===== config.mk =====
export PLATFORM = asap7
export DESIGN_NAME = jk_bank_ctrl
export DESIGN_NICKNAME = d
export VERILOG_FILES = /design/src/rtl/jk_pkg.sv /design/src/rtl/jk_cell.sv /design/src/rtl/jk_bank_ctrl.sv
export SDC_FILE = /design/constraint.sdc
export NUM_CORES = 1
export LEC_CHECK = 0
export ABC_AREA = 1
export BUFFER_PORTS_ARGS = -buffer_cell BUFx2_ASAP7_75t_R
export CORE_ASPECT_RATIO = 0.5
export CORE_UTILIZATION = 50
export CORNER = BC
export CTS_CLUSTER_SIZE = 20
export DETAILED_ROUTE_END_ITERATION = 10
export PLACE_DENSITY = 0.77
export SLEW_MARGIN = 15
export SYNTH_ARGS = -nofsm -noshare
export SYNTH_HDL_FRONTEND = slang
export SYNTH_SLANG_ARGS = --single-unit

===== constraint.sdc =====
# times in ps, capacitances in fF
create_clock -name clk -period 260 [get_ports clk]
set_clock_uncertainty 10 [all_clocks]
set_input_delay 52 -clock clk [delete_from_list [all_inputs] [get_ports clk]]
set_output_delay 52 -clock clk [all_outputs]
set_load 0.5 [all_outputs]

===== src/rtl/jk_pkg.sv =====
// rtl/jk_pkg.sv - shared opcodes, FSM encoding and J/K pair constants for the J-K bank controller
// Contents: OP_* opcodes (3 bits), ST_* FSM states (2 bits), JK_* {j,k} pair codes,
//           is_count_op() helper.
package jk_pkg;

    localparam logic [2:0] OP_HOLD   = 3'd0;
    localparam logic [2:0] OP_CLEAR  = 3'd1;
    localparam logic [2:0] OP_SET    = 3'd2;
    localparam logic [2:0] OP_LOAD   = 3'd3;
    localparam logic [2:0] OP_TOGGLE = 3'd4;
    localparam logic [2:0] OP_CNT_UP = 3'd5;
    localparam logic [2:0] OP_CNT_DN = 3'd6;
    localparam logic [2:0] OP_RSVD   = 3'd7;

    localparam logic [1:0] ST_IDLE  = 2'd0;
    localparam logic [1:0] ST_EXEC  = 2'd1;
    localparam logic [1:0] ST_COUNT = 2'd2;
    localparam logic [1:0] ST_DONE  = 2'd3;

    // Encoded as {j, k}
    localparam logic [1:0] JK_HOLD   = 2'b00;
    localparam logic [1:0] JK_RESET  = 2'b01;
    localparam logic [1:0] JK_SET    = 2'b10;
    localparam logic [1:0] JK_TOGGLE = 2'b11;

    function automatic logic is_count_op(input logic [2:0] op);
        return (op == OP_CNT_UP) || (op == OP_CNT_DN);
    endfunction

endpackage


===== src/rtl/jk_cell.sv =====
// rtl/jk_cell.sv - single J-K flip-flop cell
// Ports: clk (rising edge), clr_n (sync active-low clear), j, k (inputs), q, q_n (outputs).
module jk_cell
    import jk_pkg::*;
(
    input  logic clk,
    input  logic clr_n,
    input  logic j,
    input  logic k,
    output logic q,
    output logic q_n
);

    logic q_q;

    always_ff @(posedge clk) begin
        if (!clr_n) begin
            q_q <= 1'b0;
        end else begin
            case ({j, k})
                JK_HOLD:  q_q <= q_q;
                JK_RESET: q_q <= 1'b0;
                JK_SET:   q_q <= 1'b1;
                default:  q_q <= ~q_q;
            endcase
        end
    end

    assign q   = q_q;
    assign q_n = ~q_q;

endmodule


===== src/rtl/jk_bank_ctrl.sv =====
// rtl/jk_bank_ctrl.sv - command sequencer driving J/K inputs of a WIDTH-bit J-K flip-flop bank
// Ports: clk, clr_n (sync active-low); cmd_valid/cmd_ready handshake with cmd_op, cmd_data,
//        cmd_len; q (bank state); busy, done (1-cycle completion pulse), wrap (1-cycle count wrap).
module jk_bank_ctrl
    import jk_pkg::*;
#(
    parameter int WIDTH = 8,
    parameter int CNT_W = 8
) (
    input  logic             clk,
    input  logic             clr_n,
    input  logic             cmd_valid,
    output logic             cmd_ready,
    input  logic [2:0]       cmd_op,
    input  logic [WIDTH-1:0] cmd_data,
    input  logic [CNT_W-1:0] cmd_len,
    output logic [WIDTH-1:0] q,
    output logic             busy,
    output logic             done,
    output logic             wrap
);

    logic [1:0]       state_q, state_d;
    logic [2:0]       op_q,    op_d;
    logic [WIDTH-1:0] data_q,  data_d;
    logic [CNT_W-1:0] cnt_q,   cnt_d;
    logic             wrap_q,  wrap_d;

    logic [WIDTH-1:0] q_n;
    logic [WIDTH-1:0] up_en;
    logic [WIDTH-1:0] dn_en;
    logic [WIDTH-1:0] j_w;
    logic [WIDTH-1:0] k_w;

    always_comb begin
        state_d = state_q;
        op_d    = op_q;
        data_d  = data_q;
        cnt_d   = cnt_q;
        wrap_d  = 1'b0;
        case (state_q)
            ST_IDLE: begin
                if (cmd_valid) begin
                    op_d   = cmd_op;
                    data_d = cmd_data;
                    if (is_count_op(cmd_op)) begin
                        cnt_d   = cmd_len;
                        state_d = (cmd_len == '0) ? ST_DONE : ST_COUNT;
                    end else begin
                        state_d = ST_EXEC;
                    end
                end
            end
            ST_EXEC: state_d = ST_DONE;
            ST_COUNT: begin
                cnt_d = cnt_q - CNT_W'(1);
                // The step taken this cycle wraps if every bit carries (up) or borrows (down);
                // registering it lines the pulse up with q showing the wrapped value.
                wrap_d = (op_q == OP_CNT_UP) ? (&q) : (&q_n);
                if (cnt_q == CNT_W'(1)) begin
                    state_d = ST_DONE;
                end
            end
            default: state_d = ST_IDLE;
        endcase
    end

    always_ff @(posedge clk) begin
        if (!clr_n) begin
            state_q <= ST_IDLE;
            op_q    <= OP_HOLD;
            data_q  <= '0;
            cnt_q   <= '0;
            wrap_q  <= 1'b0;
        end else begin
            state_q <= state_d;
            op_q    <= op_d;
            data_q  <= data_d;
            cnt_q   <= cnt_d;
            wrap_q  <= wrap_d;
        end
    end

    always_comb begin
        j_w = '0;
        k_w = '0;
        if (state_q == ST_EXEC) begin
            case (op_q)
                OP_CLEAR:  k_w = '1;
                OP_SET:    j_w = '1;
                OP_LOAD: begin
                    j_w = data_q;
                    k_w = ~data_q;
                end
                OP_TOGGLE: begin
                    j_w = data_q;
                    k_w = data_q;
                end
                default: begin
                    j_w = '0;
                    k_w = '0;
                end
            endcase
        end else if (state_q == ST_COUNT) begin
            j_w = (op_q == OP_CNT_UP) ? up_en : dn_en;
            k_w = j_w;
        end
    end

    for (genvar g = 0; g < WIDTH; g++) begin : g_cell
        // Bit g toggles when all lower bits are 1 (up) or all are 0 (down).
        if (g == 0) begin : g_lsb
            assign up_en[g] = 1'b1;
            assign dn_en[g] = 1'b1;
        end else begin : g_upper
            assign up_en[g] = &q[g-1:0];
            assign dn_en[g] = &q_n[g-1:0];
        end

        jk_cell u_cell (
            .clk   (clk),
            .clr_n (clr_n),
            .j     (j_w[g]),
            .k     (k_w[g]),
            .q     (q[g]),
            .q_n   (q_n[g])
        );
    end

    assign cmd_ready = (state_q == ST_IDLE);
    assign busy      = (state_q != ST_IDLE);
    assign done      = (state_q == ST_DONE);
    assign wrap      = wrap_q;

endmodule


Word-level counts from Yosys, hierarchy flattened
Index checks and enable logic that the tools add are counted.
{"block": "op_classes", "n_addsub": 1, "eq_ne": 30, "n_mux": 23, "bitwise": 9, "n_reduce_logical": 32}
{"op": "$mux 8", "n": 6}
{"op": "$pmux 8 s2", "n": 2}
{"op": "$pmux 1 s3", "n": 8}
{"op": "$pmux 8 s3", "n": 1}
{"op": "$eq 2x2->1 const B", "n": 10}
{"op": "$eq 2x1->1 const B", "n": 9}
{"op": "$logic_not 2->1", "n": 9}
{"op": "$reduce_and 8->1", "n": 2}
{"op": "$reduce_and 7->1", "n": 2}
{"op": "$eq 3x3->1 const B", "n": 4}
{"op": "$reduce_and 6->1", "n": 2}
{"op": "$reduce_and 2->1", "n": 5}
{"op": "$reduce_and 5->1", "n": 2}
{"op": "$reduce_and 3->1", "n": 3}
{"op": "$eq 8x1->1 const B", "n": 1}
{"op": "$logic_not 8->1", "n": 1}
{"op": "$not 1->1", "n": 8}
{"op": "$not 8->8", "n": 1}
{"op": "$reduce_and 4->1", "n": 2}
{"op": "$sub 8x1->8 const B", "n": 1}
{"op": "$eq 3x2->1 const B", "n": 2}
{"op": "$mux 2", "n": 3}
{"op": "$pmux 2 s3", "n": 1}
{"op": "$ne 2x2->1 const B", "n": 2}
{"op": "6 further kinds", "n": 8}
{"block": "word_totals", "regBits": 30, "input_bits": 22, "out_inout_bits": 12, "wordCells": 108}

Longest topological paths before layout
Gate-level depths: netlist (run 1).
{"block": "depth", "depth_word": 7, "depth_mapped": 10, "depth_no_buf": 9}

By module
From an unflattened synthesis (run 1), not the netlist that was laid out.
{"block": "unflattened", "hier_cells": 299, "area_unflattened_um2": 34.700}
{"module": "jk_bank_ctrl", "instances": 1, "cells_per_inst": 251, "area_per_inst_um2": 28.052}
{"module": "jk_cell", "instances": 8, "cells_per_inst": 6, "area_per_inst_um2": 0.831}

Least setup slack after synthesis (run 1)
No wires, ideal clock.
{"block": "synth_path", "kind": "register -> register", "startpoint": "register op_q[2]", "endpoint": "register g_cell[0].u_cell.q_q", "t_arrival_ps": 172.6, "slack_ps": 62.3, "stages_incl_launch_ff": 9, "n_path_buf": 0, "cell_sequence": "DFFHQNx1 > INVx3 > NOR2x1 > OAI21x1 > AOI21x1 > NOR2x2 > NAND2x2 > NAND3x1 > AOI21x1"}
{"block": "synth_via", "elab_chain_cells": 6}
{"element": "from (decl)", "line_no": "jk_bank_ctrl.sv:24", "text": "logic [2:0] op_q, op_d;"}
{"element": "from (signal assigned)", "line_no": "jk_bank_ctrl.sv:77", "text": "op_q <= op_d;"}
{"element": "$eq 3x3->1 or $eq 3x2->1 (tied branches)", "line_no": "jk_bank_ctrl.sv:88", "text": "case (op_q)"}
{"element": "$reduce_or 2->1 (no line)"}
{"element": "$pmux 8 s2", "line_no": "jk_bank_ctrl.sv:88"}
{"element": "$mux 8", "line_no": "jk_bank_ctrl.sv:87", "text": "if (state_q == ST_EXEC) begin"}
{"element": "$eq 2x2->1, or another cell as far along", "line_no": "jk_cell.sv:20", "text": "case ({j, k})"}
{"element": "$pmux 1 s3", "line_no": "jk_cell.sv:20"}
{"element": "to (signal assigned)", "line_no": "jk_cell.sv:21", "text": "JK_HOLD: q_q <= q_q;"}
{"element": "to (signal assigned)", "line_no": "jk_cell.sv:24", "text": "default: q_q <= ~q_q;"}
{"element": "to (decl)", "line_no": "jk_cell.sv:14", "text": "logic q_q;"}
Several ways; a longest one is shown, not always the timed one.
A chain may end at the register's enable or synchronous reset.

Worst setup path in the final report (run 1)
{"block": "layout_path", "startpoint": "register state_q[1]", "endpoint": "register g_cell[3].u_cell.q_q"}
{"block": "layout_via", "elab_chain_cells": 5}
{"element": "from (decl)", "line_no": "jk_bank_ctrl.sv:23", "text": "logic [1:0] state_q, state_d;"}
{"element": "from (signal assigned)", "line_no": "jk_bank_ctrl.sv:76", "text": "state_q <= state_d;"}
{"element": "$eq 2x2->1", "line_no": "jk_bank_ctrl.sv:104", "text": "end else if (state_q == ST_COUNT) begin"}
{"element": "$mux 8", "line_no": "jk_bank_ctrl.sv:104"}
{"element": "$mux 8", "line_no": "jk_bank_ctrl.sv:87"}
{"element": "$eq 2x2->1, or another cell as far along", "line_no": "jk_cell.sv:20"}
{"element": "$pmux 1 s3", "line_no": "jk_cell.sv:20"}
{"element": "to (signal assigned)", "line_no": "jk_cell.sv:21"}
{"element": "to (signal assigned)", "line_no": "jk_cell.sv:24"}
{"element": "to (decl)", "line_no": "jk_cell.sv:14"}
Several ways; a longest one is shown, not always the timed one.

==> qor.csv, run 1 <==
stage,metric,value,unit
worst_setup_path,reg2reg_depth,8,
logic_synthesis,postSynthAreaPerCell,0.115,um2
power_and_ir_drop,peakVddDrop,5.12,mV
routing,drtAntennaViolNets,0,
floorplanning,design.die.area,113,um2
routing,wl_per_cell,1.67,um
timing,unrepaired_setup_endpoints_after_global_routing,no,
timing,tightestPinTransition,73.9,ps
logic_synthesis,synth-seq-area-share,0.241,
global_route,grt_pass1_vias,2392,
worst_setup_path,worstPathMaxFanout,19,
power_and_ir_drop,p_sw_frac,0.414,
routing,firstDrtPassIters,3,
power_and_ir_drop,total_switching_power,314,uW
global_route,grt_max_degree,23,
routing,drt_drc_violations_left,0,
logic_synthesis,synth.distinct_cells,33,
global_route,m4_usage,0.0227,
timing,fin_crit_sh,0.828,
power_and_ir_drop,power-per-cell-area,19500,mW/mm2
logic_synthesis,synth_warnings,1,
routing,wl_m3,299,um
placed_design,dp_hpwl,525,um
min_path,min_to,cnt_q[7]$_SDFFE_PN0P_,
clocking,holdBufCountCts,0,
floorplanning,die_h,8.03,um
final_layout,drive_gt1_frac,0.297,
floorplanning,initial_utilization,0.510,
final_layout,share_of_the_core_filled_with_cells_in_the_final_layout,0.547,
power_and_ir_drop,comb_power_share,0.485,
global_route,globalRoutem3Util,0.140,
worst_setup_path,r2r_end,g_cell[3].u_cell.q$_SDFFE_PN0N_,
clocking,clk_path_buf_depth,2,
routing,wl,641,um
floorplanning,row_count,22,
placed_design,placedCellCount,377,
floorplanning,core_area,71.2,um2
final_layout,fill_cells,396,
timing,slew_headroom,0.769,
final_layout,multi_input_area,22.8,um2
routing,m4_wirelength,49,um
global_route,gr-max-usage-layer,M2,
routing,routed_via_density,6.66,
final_layout,area_growth_syn_to_layout,7.22,%
power_and_ir_drop,internal_power,445,uW
clocking,cts_setup_buffers,0,
min_path,hp-start,clr_n,
timing,fmax,4.65,GHz
worst_setup_path,worst-setup-path-type,flop to flop,
logic_synthesis,synthCells,315,
clocking,cts_max_level,2,
status,status,finished clean,
min_path,hold_path_depth,3,
worst_setup_path,critical_path_rt,278,ps
logic_synthesis,syn-cell-area,36.3,um2
floorplanning,die_w,14.1,um
power_and_ir_drop,p_clk_frac,0.150,
worst_setup_path,worst_setup_path_start_kind,flop,
routing,vias,2558,
power_and_ir_drop,power_leakage,0.0237,uW
worst_setup_path,worst_setup_path_end_kind,flop,
timing,final_setup_vio_count,0,
worst_setup_path,internal_reg_to_reg_setup_slack,45,ps
final_layout,layout.nets,362,
logic_synthesis,postSynthRegisterBits,30,
placed_design,io_buffers,33,
timing,maxSlewViolCount,0,
routing,detail_route.iter0.violations,39,
routing,detail_route.wirelength.m2,279,um
global_route,grt-ovfl-total,0,
final_layout,regArea,8.75,um2
clocking,cts_tree,done,
clocking,clk_pin_slew_worst_paths,15,ps
min_path,hold_path.class,input port to flop,
clocking,postCtsResizedCells,0,
clocking,clock_latency,40,ps
placed_design,finalWeightedCongestion,0.548,
global_route,grt_util_all_layers,0.0737,
worst_setup_path,crit-reg2reg-launch,state_q[1]$_SDFFE_PN0P_,
final_layout,final_cells,384,
final_layout,antenna-diode-count,0,
timing,summed_negative_setup_slack_over_all_endpoints,0,ps
power_and_ir_drop,fraction_of_power_consumed_by_sequential_logic,0.365,
global_route,m2_usage,0.179,
global_route,grt_first_pass_wirelength,1.10,mm
worst_setup_path,crit_arrival,234,ps
clocking,tritoncts_num_sinks,30,
logic_synthesis,mappedNetlistNets,337,
timing,hold_viol_final,0,
clocking,clk_root_buffer_cell,BUFx4_ASAP7_75t_R,
floorplanning,io_pins,34,
timing,finalCriticalPeriod,215,ps
clocking,clock_buffer_count_from_cts,5,
job,drv_cap,0,
timing,whs,22.8,ps
synthesized netlist by cell type, drive strengths merged:
library cell | instances | share of area
AO21 | 24 | 0.058
NOR3 | 3 | 0.013
OR4 | 2 | 0.0056
BUF | 20 | 0.059
NAND2 | 45 | 0.11
OR2 | 1 | 0.0024
AND4 | 2 | 0.0056
OR3 | 1 | 0.0024
OAI21 | 27 | 0.087
OA21 | 15 | 0.042
INV | 49 | 0.071
AND2 | 7 | 0.020
AO22 | 1 | 0.0036
AOI21 | 19 | 0.061
DFFHQN | 30 | 0.24
OA211 | 14 | 0.045
NOR2 | 32 | 0.080
AND3 | 11 | 0.030
NAND3 | 12 | 0.060
per-layer routing:
layer  share of wire  up-vias
M1                 -     1073
M2              0.44     1357
M3              0.47      107
M4             0.076       21
M5             0.022        0
M6                 0        0
M7                 0        -
sequential cells by signal, summed over array words and instances, names as in the netlist:
signal	count
g_cell.u_cell.q	8
op_q	3
state_q	2
wrap	1
data_q	8
cnt_q	8
cells by family (layout without fill, tap and decap cells):
group                  count (synthesis)  after routing  share of synthesized area
AO/OA/AOI/OAI                        100            100                      0.296
buffers and inverters                 69             94                      0.130
flip-flops                            30             30                      0.241
AND/OR/NAND/NOR                      116            116                      0.333
worst max-delay path by stage:
stage | startpoint | end | slack [ps]
after floorplan | op_q[2]$_SDFFE_PN0P_ | g_cell[0].u_cell.q$_SDFFE_PN0N_ | 62
after global placement | state_q[1]$_SDFFE_PN0P_ | g_cell[5].u_cell.q$_SDFFE_PN0N_ | 48
after detailed placement | op_q[0]$_SDFFE_PN0P_ | g_cell[7].u_cell.q$_SDFFE_PN0N_ | 44
after CTS | state_q[1]$_SDFFE_PN0P_ | g_cell[3].u_cell.q$_SDFFE_PN0N_ | 47
after global routing | state_q[0]$_SDFFE_PN0P_ | g_cell[3].u_cell.q$_SDFFE_PN0N_ | 35
final | state_q[1]$_SDFFE_PN0P_ | g_cell[3].u_cell.q$_SDFFE_PN0N_ | 45
worst max-delay path, stage by stage, from the launching register on:
cell	delay (ps)
DFFHQNx1_ASAP7_75t_R	53
INVx4_ASAP7_75t_R	14
AND2x4_ASAP7_75t_R	33
INVx8_ASAP7_75t_R	10
AOI21x1_ASAP7_75t_R	18
INVx2_ASAP7_75t_R	12
NAND3x2_ASAP7_75t_R	26
NAND3x1_ASAP7_75t_R	12
AOI21x1_ASAP7_75t_R	10
per-stage QoR:
stage	setup slack [ps]	power (uW)	cell area, um2
finish	44.8	759	39.0
CTS	46.8	760	39.0
global placement	47.7	644	38.3
global route	35.4	785	39.0
detailed placement	43.8	650	38.3
floorplan	62.3	625	36.3
layout make-up:
cell class / count / share of cell area
sequential: 30 / 0.225
inverter: 49 / 0.0662
multi-input combinational: 216 / 0.586
tap: 44 / 0.0329
timing repair buffer: 38 / 0.0730
clock buffer: 7 / 0.0168
power by group through the flow:
stage | Combinational (uW) | Clock [uW] | Sequential, uW
finish | 368 | 114 | 277
detailed placement | 368 | 0 | 282
global route | 385 | 120 | 280
global placement | 363 | 0 | 281
CTS | 369 | 114 | 277
floorplan | 355 | 0 | 270
cell usage in the layout, fill, tap and decap left out, types with 3 or more instances in the layout:
master	count
AND3x1_ASAP7_75t_R	10
NAND2x2_ASAP7_75t_R	3
OAI21x1_ASAP7_75t_R	27
OA21x2_ASAP7_75t_R	15
NAND3x1_ASAP7_75t_R	10
NOR3x1_ASAP7_75t_R	3
BUFx4_ASAP7_75t_R	5
BUFx2_ASAP7_75t_R	35
AOI21x1_ASAP7_75t_R	19
OA211x2_ASAP7_75t_R	14
NOR2x1_ASAP7_75t_R	30
INVx3_ASAP7_75t_R	3
INVx1_ASAP7_75t_R	38
INVx2_ASAP7_75t_R	4
NAND2x1_ASAP7_75t_R	42
DFFHQNx1_ASAP7_75t_R	30
AND2x2_ASAP7_75t_R	5
AO21x1_ASAP7_75t_R	24
BUFx3_ASAP7_75t_R	5
No activity file was read; power rests on OpenSTA's default activity.
==> run 2: changes to the inputs <==
Clock period 260 ps to 210 ps, I/O delays scaled along.
==> qor.csv, run 2 (synthesis gave the netlist of run 1 again) <==
stage,metric,value,unit,change
floorplanning,core_area,71.2,um2,unchanged
timing,final_setup_vio_count,0,,unchanged
timing,fmax,4.99,GHz,was 4.65 GHz
worst_setup_path,critical_path_rt,231,ps,was 278 ps
timing,tightestPinTransition,55.5,ps,was 73.9 ps
power_and_ir_drop,power-per-cell-area,23900,mW/mm2,was 19500 mW/mm2
placed_design,dp_hpwl,520,um,was 525 um
clocking,cts_tree,done,,unchanged
final_layout,final_cells,395,,was 384
power_and_ir_drop,finalPower,959,uW,was 759 uW
floorplanning,io_pins,34,,unchanged
min_path,hold_path.class,input port to flop,,unchanged
worst_setup_path,crit_arrival,221,ps,was 234 ps
routing,detail_route.iter0.violations,56,,was 39
job,drv_cap,0,,unchanged
timing,finalCriticalPeriod,200,ps,was 215 ps
clocking,clock_latency,40,ps,about the same
worst_setup_path,worst_setup_path_start_kind,flop,,unchanged
final_layout,fill_cells,386,,was 396
routing,wl_per_cell,1.62,um,was 1.67 um
clocking,clk_path_buf_depth,2,,unchanged
timing,unrepaired_setup_endpoints_after_global_routing,no,,unchanged
routing,wl,638,um,was 641 um
final_layout,layout.nets,373,,was 362
status,status,finished clean,,unchanged
routing,firstDrtPassIters,3,,unchanged
global_route,grt_pass1_vias,2550,,was 2392
clocking,clk_pin_slew_worst_paths,15,ps,about the same
clocking,postCtsResizedCells,0,,unchanged
clocking,clock_buffer_count_from_cts,5,,unchanged
clocking,cts_setup_buffers,0,,unchanged
worst_setup_path,worstPathMaxFanout,8,,was 19
routing,drtAntennaViolNets,0,,unchanged
global_route,grt_util_all_layers,0.0726,,was 0.0737
floorplanning,row_count,22,,unchanged
final_layout,area_growth_syn_to_layout,10.2,%,was 7.22%
placed_design,finalWeightedCongestion,0.551,,was 0.548
floorplanning,die_h,8.03,um,unchanged
floorplanning,initial_utilization,0.510,,unchanged
timing,hold_viol_final,0,,unchanged
global_route,grt-ovfl-total,0,,unchanged
power_and_ir_drop,power_leakage,0.0250,uW,was 0.0237 uW
clocking,clk_root_buffer_cell,BUFx4_ASAP7_75t_R,,unchanged
floorplanning,design.die.area,113,um2,unchanged
timing,summed_negative_setup_slack_over_all_endpoints,0,ps,unchanged
timing,fin_crit_sh,0.954,,was 0.828
clocking,holdBufCountCts,0,,unchanged
routing,drt_drc_violations_left,0,,unchanged
final_layout,commonest_cells_after_routing_fill_and_taps_aside,"NAND2x1_ASAP7_75t_R, INVx1_ASAP7_75t_R, BUFx2_ASAP7_75t_R, NOR2x1_ASAP7_75t_R, DFFHQNx1_ASAP7_75t_R",,unchanged
timing,slew_headroom,0.826,,was 0.769
clocking,cts_max_level,2,,unchanged
timing,maxSlewViolCount,0,,unchanged
final_layout,antenna-diode-count,0,,unchanged
final_layout,final_common_cell,NAND2x1_ASAP7_75t_R,,unchanged
routing,routed_via_density,6.70,,was 6.66
floorplanning,die_w,14.1,um,unchanged
clocking,tritoncts_num_sinks,30,,unchanged
final_layout,drive_gt1_frac,0.319,,was 0.297
placed_design,io_buffers,33,,unchanged
worst_setup_path,worst_setup_path_end_kind,flop,,unchanged
global_route,grt_max_degree,23,,unchanged
worst_setup_path,worst-setup-path-type,flop to flop,,unchanged
routing,vias,2646,,was 2558
placed_design,placedCellCount,388,,was 377
global_route,grt_first_pass_wirelength,1.08,mm,was 1.10 mm
power_and_ir_drop,peakVddDrop,7.05,mV,was 5.12 mV
==> run 2: final timing paths <==
check	to	slack, ps	start	cells past startpoint
worst max-delay path	g_cell[6].u_cell.q$_SDFFE_PN0N_	10	op_q[1]$_SDFFE_PN0P_	9
worst min-delay path	cnt_q[7]$_SDFFE_PN0P_	13	clr_n	3
worst max register to register	g_cell[6].u_cell.q$_SDFFE_PN0N_	10	op_q[1]$_SDFFE_PN0P_	9
worst min register to register	cnt_q[7]$_SDFFE_PN0P_	30	cnt_q[7]$_SDFFE_PN0P_	1
==> run 2: metal layers <==
| metal | GRT usage | routed length (um) | vias to the layer above |
|---|---|---|---|
| M1 | - | - | 1095 |
| M7 | 0 | 0 | - |
| M3 | 0.143 | 300 | 121 |
| M2 | 0.169 | 273 | 1412 |
| M5 | 0.0152 | 11 | 0 |
| M6 | 0 | 0 | 0 |
| M4 | 0.0244 | 53 | 18 |
==> run 2: cell type report <==
type	count	area (um2)	area share
Sequential cell	30	8.75	0.218
Tap cell	44	1.28	0.0320
Timing Repair Buffer	49	3.92	0.0980
Multi-Input combinational cell	216	22.8	0.571
Clock buffer	7	0.656	0.0164
Inverter	49	2.58	0.0645
==> run 2: worst max-delay path, stage by stage (launching register included) <==
cell and delay (ps):
DFFHQNx1_ASAP7_75t_R 38, BUFx6f_ASAP7_75t_R 20, INVx8_ASAP7_75t_R 9, NOR2x2_ASAP7_75t_R 13, NAND2x2_ASAP7_75t_R 24, AND3x1_ASAP7_75t_R 26
OAI21x1_ASAP7_75t_R 9, NAND2x1_ASAP7_75t_R 15, OAI21x1_ASAP7_75t_R 10, AOI21x1_ASAP7_75t_R 11
==> run 2: per-stage QoR <==
stage | setup slack, ps | hold WS, ps | util | cell area [um2]
detailed placement | 11.4 | 29.4 | 0.553 | 39.4
floorplan | 12.3 | 26.8 | - | 36.3
global placement | 15.0 | 29.1 | 0.553 | 39.4
finish | 9.60 | 13.4 | 0.562 | 40.0
CTS | 10.8 | 12.5 | 0.562 | 40.0
global route | 3.74 | 14.4 | 0.562 | 40.0
==> run 2: power by group <==
| part | switching (uW) | internal, uW |
|---|---|---|
| logic | 266 | 215 |
| registers | 53.7 | 283 |
| clock network | 72.1 | 69.1 |
| total | 391 | 567 |
==> run 3: changes to the inputs <==
Clock period 210 ps to 200 ps, I/O delays scaled along.
==> qor.csv, run 3 (synthesis gave the netlist of run 1 again) <==
stage,metric,value,unit,change
status,status,finished clean,,unchanged
global_route,grt_max_degree,23,,unchanged
routing,drt_drc_violations_left,0,,unchanged
routing,routed_via_density,6.68,,was 6.70
routing,vias,2677,,was 2646
final_layout,final_common_cell,NAND2x1_ASAP7_75t_R,,unchanged
power_and_ir_drop,internal_power,644,uW,was 567 uW
worst_setup_path,path_delay_family,flip-flops,,was simple AND/OR/NAND/NOR gates
power_and_ir_drop,peakVddDrop,7.32,mV,was 7.05 mV
placed_design,dp_hpwl,544,um,was 520 um
worst_setup_path,timing.critical_path.cells,BUFx6f -> AND2x4 -> INVx4 -> BUFx2,,was BUFx6f -> INVx8 -> NOR2x2 -> NAND2x2 -> AND3x1 -> OAI21x1 -> NAND2x1 -> OAI21x1 -> AOI21x1
floorplanning,initial_utilization,0.510,,unchanged
global_route,grt_first_pass_wirelength,1.14,mm,was 1.08 mm
worst_setup_path,crit_arrival,146,ps,was 221 ps
worst_setup_path,worst_setup_path_end_kind,output pin,,was flop
final_layout,commonest_cells_after_routing_fill_and_taps_aside,"NAND2x1_ASAP7_75t_R, INVx1_ASAP7_75t_R, BUFx2_ASAP7_75t_R, NOR2x1_ASAP7_75t_R, DFFHQNx1_ASAP7_75t_R",,unchanged
routing,wl_m3,325,um,was 300 um
clocking,clk_path_buf_depth,2,,unchanged
floorplanning,core_area,71.2,um2,unchanged
clocking,clk_root_buffer_cell,BUFx4_ASAP7_75t_R,,unchanged
clocking,cts_max_level,2,,unchanged
final_layout,area_growth_syn_to_layout,12.8,%,was 10.2%
floorplanning,die_w,14.1,um,unchanged
clocking,tritoncts_num_sinks,30,,unchanged
timing,tightestPinTransition,53.5,ps,was 55.5 ps
final_layout,regArea,8.78,um2,was 8.75 um2
timing,final_setup_vio_count,0,,unchanged
final_layout,antenna-diode-count,0,,unchanged
final_layout,layout.nets,378,,was 373
clocking,cts_tree,done,,unchanged
power_and_ir_drop,p_sw_frac,0.397,,was 0.408
routing,wl,678,um,was 638 um
placed_design,finalWeightedCongestion,0.528,,was 0.551
worst_setup_path,worstPathMaxFanout,4,,was 8
placed_design,io_buffers,33,,unchanged
power_and_ir_drop,power_leakage,0.0262,uW,was 0.0250 uW
floorplanning,row_count,22,,unchanged
final_layout,share_of_the_core_filled_with_cells_in_the_final_layout,0.576,,was 0.562
routing,firstDrtPassIters,4,,was 3
clocking,clk_pin_slew_worst_paths,16,ps,was 15 ps
timing,fin_crit_sh,0.980,,
power_and_ir_drop,comb_power_share,0.489,,was 0.501
final_layout,multi_input_area,22.8,um2,unchanged
power_and_ir_drop,total_switching_power,425,uW,was 391 uW
global_route,grt-ovfl-total,0,,unchanged
clocking,clock_latency,41,ps,was 40 ps
timing,finalCriticalPeriod,196,ps,
worst_setup_path,cpPeakStageDelay,51,ps,was 38 ps
power_and_ir_drop,p_clk_frac,0.182,,was 0.147
routing,dr.max_layer_used,M5,,unchanged
routing,wl_per_cell,1.69,um,was 1.62 um
timing,maxSlewViolCount,0,,unchanged
timing,hold_viol_final,0,,unchanged
routing,drtAntennaViolNets,0,,unchanged
routing,m4_wirelength,53,um,unchanged
floorplanning,design.die.area,113,um2,unchanged
worst_setup_path,critical_path.n_buffers_inverters,3,,was 2
worst_setup_path,worst_setup_path_start_kind,flop,,unchanged
power_and_ir_drop,fraction_of_power_consumed_by_sequential_logic,0.329,,was 0.351
worst_setup_path,worst-setup-path-type,flop to output pin,,was flop to flop
routing,detail_route.iter0.violations,41,,was 56
global_route,grt_pass1_vias,2527,,was 2550
job,drv_cap,0,,unchanged
final_layout,drive_gt1_frac,0.336,,was 0.319
power_and_ir_drop,power-per-cell-area,26100,mW/mm2,was 23900 mW/mm2
routing,detail_route.wirelength.m2,281,um,was 273 um
worst_setup_path,critical_path_rt,150,ps,was 231 ps
floorplanning,die_h,8.03,um,unchanged
worst_setup_path,cpMaxStageDelayCell,DFFHQNx2_ASAP7_75t_R,,was DFFHQNx1_ASAP7_75t_R
placed_design,worst_setup_timing_slack_at_the_placement_stage,3.64,ps,was 11.4 ps
timing,slew_headroom,0.833,,was 0.826
min_path,hold_path.class,input port to flop,,unchanged
final_layout,fill_cells,370,,was 386
global_route,grt_util_all_layers,0.0756,,was 0.0726
clocking,clock_buffer_count_from_cts,5,,unchanged
timing,fmax,5.10,GHz,
floorplanning,io_pins,34,,unchanged
timing,timing.final.ws_setup,4.02,ps,was 9.60 ps
==> run 3: cell types whose count changed in the layout (fill, tap and decap cells not counted) <==
cell                  before  now
DFFHQNx2_ASAP7_75t_R       0    2
BUFx6f_ASAP7_75t_R         2    5
BUFx2_ASAP7_75t_R         35   34
BUFx4f_ASAP7_75t_R         0    2
BUFx12_ASAP7_75t_R         0    1
DFFHQNx1_ASAP7_75t_R      30   28
BUFx3_ASAP7_75t_R         14   15
==> run 3: what timing repair did <==
| item | in CTS | in global routing |
|---|---|---|
| setup endpoints to repair | 1 | 8 |
| hold buffers | 0 | 0 |
| setup buffers | 0 | 5 |
| pin swaps | 0 | 4 |
| gates resized for setup | 2 | 2 |
| gates cloned | 0 | 0 |
==> run 3: power by group through the flow <==
stage	registers, uW	clock network (uW)	logic (uW)
floorplan	351	0	461
global placement	357	0	504
detailed placement	359	0	512
CTS	352	196	515
global route	355	202	545
finish	352	194	523
==> run 3: worst paths after layout <==
| path | from | endpoint | slack [ps] | depth (start not counted) |
|---|---|---|---|---|
| min | clr_n | cnt_q[7]$_SDFFE_PN0P_ | 10 | 3 |
| min reg2reg | cnt_q[7]$_SDFFE_PN0P_ | cnt_q[7]$_SDFFE_PN0P_ | 30 | 1 |
| max reg2reg | op_q[2]$_SDFFE_PN0P_ | g_cell[3].u_cell.q$_SDFFE_PN0N_ | 4 | 8 |
| max | state_q[0]$_SDFFE_PN0P_ | busy | 4 | 4 |
==> run 3: worst register-to-register path: cells and delay by family, from the launching register on <==
| family | cells | stage delay, ps |
|---|---|---|
| AOI/OAI and AO/OA | 3 | 43 |
| buffers and inverters | 1 | 13 |
| DFF | 1 | 51 |
| and+or+nand+nor | 4 | 67 |
==> run 3: metal layers <==
layer	GRT usage	vias up
M5	0.0193	0
M4	0.0248	22
M6	0	0
M2	0.179	1440
M7	0	-
M3	0.145	109
M1	-	1106
==> run 3: layout make-up <==
type                       instances  area share
inverter                          49      0.0630
tap                               44      0.0313
multi-input combinational        216       0.557
timing repair buffer              54       0.111
sequential                        30       0.214
clock buffer                       8      0.0228
==> run 3: metrics by stage <==
stage	TNS [ps]	std cells	cell area [um2]	total power (uW)	hold slack [ps]
after global routing	-0.0545	401	41.0	1100	9.46
after floorplan	0	315	36.3	812	26.8
final	0	401	41.0	1070	10.3
after global placement	0	388	39.5	862	29.2
after CTS	0	396	40.5	1060	9.50
after detailed placement	0	388	39.5	870	29.7
